$ cat config.mk
export PLATFORM = asap7
export DESIGN_NAME = instr_fetch
export DESIGN_NICKNAME = d
export VERILOG_FILES = /design/src/rtl/instr_fetch_pkg.sv /design/src/rtl/prog_mem.sv /design/src/rtl/instr_fetch.sv
export SDC_FILE = /design/constraint.sdc
export NUM_CORES = 2
export LEC_CHECK = 0
export ABC_CLOCK_PERIOD_IN_PS = 569
export BUFFER_PORTS_ARGS = -buffer_cell BUFx2_ASAP7_75t_R
export CAP_MARGIN = 20
export CORE_MARGIN = 2
export CORE_UTILIZATION = 50
export CORNER = TC
export DETAILED_ROUTE_END_ITERATION = 12
export PLACE_DENSITY_LB_ADDON = 0.25
export SYNTH_ARGS = -nofsm -noshare
export SYNTH_HDL_FRONTEND = slang
export SYNTH_HIERARCHICAL = 1
export SYNTH_MINIMUM_KEEP_SIZE = 0
export SYNTH_SLANG_ARGS = --single-unit
$ cat constraint.sdc
# times in ps, capacitances in fF
create_clock -name clk -period 569 [get_ports clk]
set_input_delay 56.9 -clock clk [delete_from_list [all_inputs] [get_ports clk]]
set_output_delay 56.9 -clock clk [all_outputs]
set_load 2 [all_outputs]
$ cat src/rtl/instr_fetch_pkg.sv
// Shared CPU types for the fetch path: bus widths, fetch FSM states, buffer entry.
package instr_fetch_pkg;
  localparam int ADDR_W = 8;
  localparam int DATA_W = 8;

  typedef enum logic [1:0] {
    S_IDLE = 2'd0,
    S_LOAD = 2'd1,
    S_RUN  = 2'd2,
    S_DONE = 2'd3
  } fetch_state_t;

  typedef struct packed {
    logic [ADDR_W-1:0] add;
    logic [DATA_W-1:0] dat;
  } fetch_entry_t;
endpackage

$ cat src/rtl/prog_mem.sv
// 256x8 program memory: one synchronous write port, one read port with 1-cycle registered latency.
// No reset, so contents survive rst.
module prog_mem
  import instr_fetch_pkg::*;
(
  input  logic              clk,
  input  logic              we,
  input  logic [ADDR_W-1:0] waddr,
  input  logic [DATA_W-1:0] wdata,
  input  logic              re,
  input  logic [ADDR_W-1:0] raddr,
  output logic [DATA_W-1:0] rdata
);
  logic [DATA_W-1:0] mem [0:(1<<ADDR_W)-1];

  always_ff @(posedge clk) begin
    if (we) mem[waddr] <= wdata;
    if (re) rdata <= mem[raddr];
  end
endmodule

$ cat src/rtl/instr_fetch.sv
// Instruction fetch: load/run FSM, issues reads at the PC address into a DEPTH-entry
// first-word-fall-through buffer; pc_stall holds the PC whenever no read is issued.
module instr_fetch
  import instr_fetch_pkg::*;
#(
  parameter int DEPTH = 2
) (
  input  logic              clk,
  input  logic              rst,
  input  logic              power,
  input  logic [ADDR_W-1:0] last_add,
  input  logic [ADDR_W-1:0] add,
  output logic              pc_stall,
  input  logic              ld_en,
  input  logic [ADDR_W-1:0] ld_add,
  input  logic [DATA_W-1:0] ld_data,
  output logic [DATA_W-1:0] instr,
  output logic [ADDR_W-1:0] instr_add,
  output logic              instr_valid,
  input  logic              instr_ready,
  output logic              done
);
  localparam int CNT_W = $clog2(DEPTH + 1);

  fetch_state_t      state;
  fetch_entry_t      buf_q [DEPTH];
  fetch_entry_t      buf_d [DEPTH];
  logic [CNT_W-1:0]  count_q;
  logic [CNT_W-1:0]  count_d;
  logic [CNT_W-1:0]  wr_idx;
  logic [CNT_W:0]    occ;
  logic              inflight;
  logic [ADDR_W-1:0] inflight_add;
  logic              last_issued;
  logic [DATA_W-1:0] rdata;
  logic              pop;
  logic              issue;
  logic              mem_we;

  assign instr_valid = (count_q != '0);
  assign instr       = buf_q[0].dat;
  assign instr_add   = buf_q[0].add;
  assign pop         = instr_valid && instr_ready;
  assign occ         = {1'b0, count_q} + (CNT_W+1)'(inflight);

  // A pop frees a slot this cycle, so a full buffer can still issue while draining.
  assign issue    = (state == S_RUN) && power && !last_issued &&
                    ((occ < (CNT_W+1)'(DEPTH)) || pop);
  assign pc_stall = !issue;
  assign mem_we   = ld_en && !rst && ((state == S_IDLE) || (state == S_LOAD));

  prog_mem u_prog_mem (
    .clk   (clk),
    .we    (mem_we),
    .waddr (ld_add),
    .wdata (ld_data),
    .re    (issue),
    .raddr (add),
    .rdata (rdata)
  );

  // Shift-register buffer: slot 0 is the head; the returning read lands after the survivors.
  always_comb begin
    count_d = count_q;
    wr_idx  = pop ? (count_q - CNT_W'(1)) : count_q;
    for (int i = 0; i < DEPTH; i++) buf_d[i] = buf_q[i];
    if (pop) begin
      for (int i = 0; i < DEPTH - 1; i++) buf_d[i] = buf_q[i+1];
      buf_d[DEPTH-1] = '0;
      count_d        = count_q - CNT_W'(1);
    end
    if (inflight) begin
      for (int i = 0; i < DEPTH; i++) begin
        if (CNT_W'(i) == wr_idx) buf_d[i] = '{add: inflight_add, dat: rdata};
      end
      count_d = count_d + CNT_W'(1);
    end
  end

  always_ff @(posedge clk) begin
    if (rst) begin
      state        <= S_IDLE;
      count_q      <= '0;
      inflight     <= 1'b0;
      inflight_add <= '0;
      last_issued  <= 1'b0;
      done         <= 1'b0;
      for (int i = 0; i < DEPTH; i++) buf_q[i] <= '0;
    end else begin
      inflight <= issue;
      if (issue) inflight_add <= add;
      if (issue && (add == last_add)) last_issued <= 1'b1;
      count_q <= count_d;
      buf_q   <= buf_d;

      case (state)
        S_IDLE: begin
          last_issued <= 1'b0;
          if (ld_en && !power)      state <= S_LOAD;
          else if (power && !ld_en) state <= S_RUN;
        end
        S_LOAD: begin
          if (!ld_en) state <= S_IDLE;
        end
        S_RUN: begin
          // Power loss wins over a simultaneous final accept: everything is flushed.
          if (!power) begin
            state    <= S_IDLE;
            count_q  <= '0;
            inflight <= 1'b0;
          end else if (pop && (instr_add == last_add)) begin
            state <= S_DONE;
            done  <= 1'b1;
          end
        end
        S_DONE: begin
          if (!power) begin
            state <= S_IDLE;
            done  <= 1'b0;
          end
        end
        default: state <= S_IDLE;
      endcase
    end
  end
endmodule
; Yosys cells after proc, flatten, opt, wreduce, memory -nomap -nowiden
; Memories as Yosys holds them, arrays and structs flattened. A register that Yosys moved wholly into a read port is not among the register bits.
; Index checks and enable logic that the tools add are counted.
[op_classes]
order_cmp = 1
mux = 23
n_eq_ne = 12
n_reduce_logical = 24
add_sub_neg = 3
[op_table]
columns = cell, n
row1 = 32-bit 2-to-1 mux, 2
row2 = 16-bit 2-to-1 mux, 2
row3 = 2-bit 2-to-1 mux, 10
row4 = 8-bit equality test, 2
row5 = 1-bit logical AND, 10
row6 = 2-bit one-hot mux with 4 select lines, 1
row7 = 4-bit AND reduction, 2
row8 = 1-bit 2-to-1 mux, 7
row9 = "2-bit inequality test, second input constant", 3
row10 = 1-bit zero test, 5
row11 = "2-bit equality test, second input constant", 2
row12 = 2-bit zero test, 2
row13 = 2-bit nonzero test, 2
row14 = 2-bit by 1-bit adder with 3-bit output, 1
row15 = "3-bit by 2-bit < comparator with 1-bit output, second input constant", 1
row16 = "3-bit by 1-bit inequality test with 1-bit output, second input constant", 1
row17 = "3-bit by 2-bit inequality test with 1-bit output, second input constant", 1
row18 = "2-bit by 1-bit adder with 2-bit output, second input constant", 1
row19 = "1-bit by 2-bit equality test with 1-bit output, first input constant", 1
row20 = "2-bit by 1-bit equality test with 1-bit output, second input constant", 1
row21 = 1-bit logical OR, 2
row22 = "2-bit by 1-bit inequality test with 1-bit output, second input constant", 1
row23 = 1-bit one-hot mux with 2 select lines, 1
row24 = 2-bit OR reduction, 1
row25 = "2-bit by 1-bit subtractor with 2-bit output, second input constant", 1
[word_totals]
regBits = 47
in_bits = 37
n_memories = 1
ramBits = 2048
wordCells = 74
[memory_table]
columns = memory, words, word_bits, read_ports, rd_ports_with_merged_regs, write_ports, line_no
row1 = u_prog_mem.mem, 256, 8, 1, 1, 1, prog_mem.sv:14  ; logic [DATA_W-1:0] mem [0:(1<<ADDR_W)-1];

; Depth between registers and ports, before layout
[logic_depth]
ltp_word = 7
depth_mapped = 12
mapped_depth_nobuf = 8

; By module
; The synthesis kept the hierarchy.
[by_module_without_submodules]
columns = module, area_each_um2, seq_area_each_um2, instances, cells_per_inst
row1 = prog_mem, 1387.229, 599.530, 1, 10755
row2 = instr_fetch, 39.366, 13.705, 1, 322

; Worst setup path before layout
; Ideal clock, no wire load.
[synth_timing]
kind = input-to-reg
startpoint = in rst
endpoint = mem u_prog_mem.mem[122][0]
t_arrival_ps = 384.9
cell_stages = 10
setup_slack_ps = 164.0
setup_time_ps = 20.1
cell_sequence = INVx1 -> BUFx2 -> AND3x1 -> INVx1 -> OR5x1 -> BUFx2 -> BUFx2 -> NOR2x1 -> BUFx2 -> AO21x1
[synth_via]
elab_chain_len = 5
[synth_rtl]
columns = element, line_no
row1 = from (decl), instr_fetch.sv:9  ; input logic rst,
row2 = 1-bit zero test, instr_fetch.sv:50  ; assign mem_we = ld_en && !rst && ((state == S_IDLE) || (state == S_LOAD));
row3 = 1-bit logical AND (2 in series), instr_fetch.sv:50
row4 = net mem_we, instr_fetch.sv:38  ; logic mem_we;
row5 = 1-bit 2-to-1 mux, prog_mem.sv:17  ; if (we) mem[waddr] <= wdata;
row6 = 1-bit 2-to-1 mux (not written as such), prog_mem.sv:17
row7 = to (decl), prog_mem.sv:14
; The timed path passes the listed nets, and every way through them passes these cells.

; Worst setup path after layout
[layout_timing]
startpoint = reg state[1]
endpoint = mem u_prog_mem.mem[91][3]
[layout_via]
elab_chain_len = 5
[layout_rtl]
columns = element, line_no
row1 = from (decl), instr_fetch.sv:25  ; fetch_state_t state;
row2 = from (signal assigned), instr_fetch.sv:82  ; state <= S_IDLE;
row3 = from (signal assigned), instr_fetch.sv:99  ; if (ld_en && !power) state <= S_LOAD;
row4 = from (signal assigned), instr_fetch.sv:100  ; else if (power && !ld_en) state <= S_RUN;
row5 = 2-bit by 1-bit equality test with 1-bit output or 2-bit zero test (tied branches), instr_fetch.sv:50
row6 = 1-bit logical OR (*), instr_fetch.sv:50
row7 = 1-bit logical AND (*), instr_fetch.sv:50
row8 = net mem_we, instr_fetch.sv:38
row9 = 1-bit 2-to-1 mux (*), prog_mem.sv:17
row10 = 1-bit 2-to-1 mux (not written as such) (*), prog_mem.sv:17
; Mark *: on every way through the listed nets, which the timed path passes. The rest lies on a longest branch.

==> summary by stage <==
Timing
Setup violations remaining at the end of the flow were counted as 0. For the pin with the worst max-slew slack, the measured transition is 307 ps. The clock skew is 18.0 ps. The shortest period the worst path allows is 505 ps. Setup repair after global routing left no endpoint under its margin.

Summed over all failing endpoints, the final setup total negative slack is 0 ps. The worst slew margin relative to its limit is 4.11%. The tightest hold path in the finished design has a slack of 25.8 ps. The total count of max-transition violations in the final report came to 0. The count of endpoints failing hold in the final timing report came to 0. The maximum frequency from static timing analysis is 1980 MHz. In the finished design, the share of the clock period the worst path needs comes to 88.7%.

Die
In this run the horizontal extent of the chip is 57.4 um. The number of placement rows is 197. The die area is 0.00330 mm2. The core box area is 0.00284 mm2. The starting density of the core is 50.3%. In this run the vertical extent of the chip is 57.4 um. The number of I/O pins is 56.

Logic synthesis
The synthesized design spends more area on one cell type than any other, namely DFFHQNx1. In the post-synthesis netlist, the biggest area contributors are DFFHQNx1 (43%), AO21x1 (14%), NOR2x1 (12%). Among all cell types in the netlist, the one instantiated most often is AO21x1. Counting flops and latches in the post-synthesis netlist gives 2103. The compound-gate portion of the synthesized area is 26.9%.

Of the total synthesized cell area, the portion taken by XOR and XNOR cells is 0.191%. The dominant combinational cell family by area after synthesis is compound AO/OA/AOI/OAI gates. The synthesized area per cell is 0.129 um2. The adder-cell area share of the yosys netlist is 0%. The cell area after synthesis is 0.00143 mm2. The async set-or-reset flop fraction in the synthesized netlist is 0%. Summed over its instances, the top area cell type makes up 43.0% of the synthesized netlist area. By count the netlist is led by AO21x1 (2312), DFFHQNx1 (2103), NOR2x1 (2002).

Among all flip-flop cells after synthesis, the most frequent one is DFFHQNx1. The sequential fraction of the synthesis area is 43.0%. The number of synthesis warnings is 33. The simple logic cell fraction of the synthesized area is 22.9%. Synthesis handed over a netlist of 11100 instances. The count of distinct cell types in the synthesized netlist is 43. The synthesized netlist net count is 11100.

Job
The max-cap check violation count is 0.

Clock tree
TritonCTS built the clock tree. The buffer count from post-CTS setup fixing is 0. The later pin in the worst-skew pair is clocked with a latency of 129 ps. The longest clock path from root to sink contains 4 buffers.

In this run the clock root is driven by a BUFx16f. Buffers inserted during clock tree synthesis total 115. In this run the number of H-tree levels came out at 3. The clock net in this run drives a total of 2103 sinks.

The number of gates resized after CTS is 0. After clock tree synthesis, the clock-pin slew on the worst setup and hold paths is 17 ps.

Min path
In this run the most critical hold path is launched from rst. The kind of path behind the tightest hold check is in -> reg. The sink of the worst hold path is inflight. The number of instances on the worst hold path is 5.

Critical path
The peak fanout along the critical path is 16. The worst reg2reg path startpoint is state[1]. The setup slack of the worst register-to-register path is 64 ps.

STA classifies the critical path startpoint as a register. The logic depth of the worst register-to-register path is 7. STA classifies the critical path endpoint as a register. The endpoint identified for the worst register-to-register timing path is u_prog_mem/mem[91][3]. The critical path in this run is classified as reg -> reg.

The worst endpoint data arrival time is 616 ps. For the worst setup path, the data required time is 680 ps.

Layout
At the end of the flow, the number of nets in the layout was 10500. The repair_antennas step left the layout with diodes totalling 0. The layout-stage area growth over the synthesis result is 2.31%. Cells with a size suffix above 1 make up 21.0% of the layout. The final design utilization is 51.4%.

Counting the fill cells in the layout gives 13600. The number of non-filler instances in the completed layout is 11100.

Outcome
The flow ran to the end, and the final reports show no timing, DRC or antenna violations.

Route
The M2 wire length is 13.7 mm. The DRC violation count after routing is 0. The wire length on M4 is 4.47 mm. The M3 wirelength from detailed routing is 17.6 mm.

The number of detailed-routing iterations run before antenna repair is 5. The antenna violation net count after detailed routing is 0. In the routed layout, each cell is associated on average with a via count of 8.79. Summing over every cut layer, the via total after detailed routing is 97800.

After detailed routing, the average wire length per cell comes to 3.28 um. The final layout contains routed wiring with a total length of 36.5 mm. The number of DRC markers after the initial detailed-route iteration is 2590.

Placed design
Including well taps, the total number of placed cells is 10900. The final weighted congestion of routability-driven global placement is 0.586. The wire-length estimate of the detail-placed layout is 22.5 mm. During placement, the flow inserted port buffers numbering 55.

Power
In this run the power density over the cells is 6750 mW/mm2. The worst-case IR drop observed on VDD is 0.00466 V. For this design the static power due to leakage is 1330 nW. Total power for the finished layout comes to 9.85 mW.

Global route
The via count of the first global-routing pass is 83900. In the global route stage, overall resource usage came out at 12.7%. The global-route wire length before repair is 52.3 mm. The largest net degree at the start of global routing is 121. Summed over all layers, the global routing overflow is 0.
-- worst max-delay path, cell delays in order (launching register included) --
cell and delay [ps]:
DFFHQNx1 74, AND3x1 79, AND3x1 75, AND3x1 67
BUFx6f 43, AND2x2 60, NOR2x1 21, AO21x1 25
-- timing repair --
item | CTS | global route
setup endpoints to repair | 0 | 0
endpoints found under the hold margin | 319 | 0
hold buffers | 56 | 0
-- stage by stage --
step,cell area (um2),setup slack (ps)
2_1_floorplan,1430,164
3_3_place_gp,1390,67.2
3_5_place_dp,1390,67.3
4_1_cts,1460,77.8
5_1_grt,1460,61.4
6_report,1460,64.1
-- worst max path at each step --
stage	startpoint	endpoint	slack, ps
after CTS	state[1]	u_prog_mem/mem[27][3]	78
after global placement	add[1]	u_prog_mem/rdata[2]	67
after detailed placement	add[0]	u_prog_mem/rdata[4]	67
after global routing	state[1]	u_prog_mem/mem[91][1]	61
after floorplan	rst	u_prog_mem/mem[122][0]	164
final	state[1]	u_prog_mem/mem[91][3]	64
-- cells in the final DEF (no fill, tap or decap), types with 3 or more instances in the layout --
| cell | n |
|---|---|
| OA21x2 | 137 |
| AO22x1 | 4 |
| BUFx6f | 77 |
| INVx8 | 3 |
| AO211x2 | 4 |
| AO33x2 | 43 |
| INVx5 | 4 |
| BUFx2 | 112 |
| OR2x2 | 359 |
| OA221x2 | 29 |
| BUFx16f | 9 |
| AND2x2 | 362 |
| AND4x1 | 22 |
| OA33x2 | 57 |
| INVx3 | 19 |
| AOI211x1 | 170 |
| XNOR2x2 | 9 |
| NAND2x1 | 677 |
| OR3x1 | 69 |
| OA211x2 | 661 |
| OA31x2 | 5 |
| BUFx10 | 32 |
| AO32x1 | 17 |
| AO221x1 | 69 |
| AND3x1 | 152 |
| OR4x1 | 56 |
| BUFx4f | 24 |
| NOR2x1 | 2002 |
| OR5x1 | 3 |
| BUFx3 | 124 |
| DFFHQNx1 | 2103 |
| BUFx24 | 115 |
| AO21x1 | 2312 |
| OAI21x1 | 182 |
| OAI22x1 | 5 |
| INVx1 | 460 |
| XOR2x2 | 8 |
| AOI21x1 | 17 |
-- cell families after synthesis --
kind of cell,after synthesis
AND/OR/NAND/NOR,3709
XOR/XNOR,17
flip-flops,2103
buffers and inverters,1531
AO/OA/AOI/OAI,3717
-- layout make-up --
class	instances	area, um2	area share [%]
clock inverter	26	2.25	0.154
inverter	465	20.7	1.42
sequential	2103	613	42.0
multi-input combinational	7443	713	48.8
clock buffer	179	60.2	4.13
timing repair buffer	318	33.1	2.27
tap	593	17.3	1.18
-- where the power goes --
group	switching (mW)	leakage [nW]	total, mW	internal, mW
Combinational	0.558	781	1.07	0.508
Clock	1.58	98.6	3.94	2.36
Sequential	0.149	451	4.84	4.69
-- state kept, by name (all words and copies together) (netlist names) --
signal / count
buf_q: 16
count_q: 2
done: 1
inflight: 1
inflight_add: 8
instr: 8
instr_add: 8
last_issued: 1
state: 2
u_prog_mem/mem: 2048
u_prog_mem/rdata: 8
-- layer usage --
metal  track usage (%)  part of all wire [%]
M7                   0                     0
M6                   0                 0.038
M5                1.63                   1.9
M4                3.06                    12
M3                25.9                    48
M2                30.9                    38
Power figures use the tool's default switching activity.
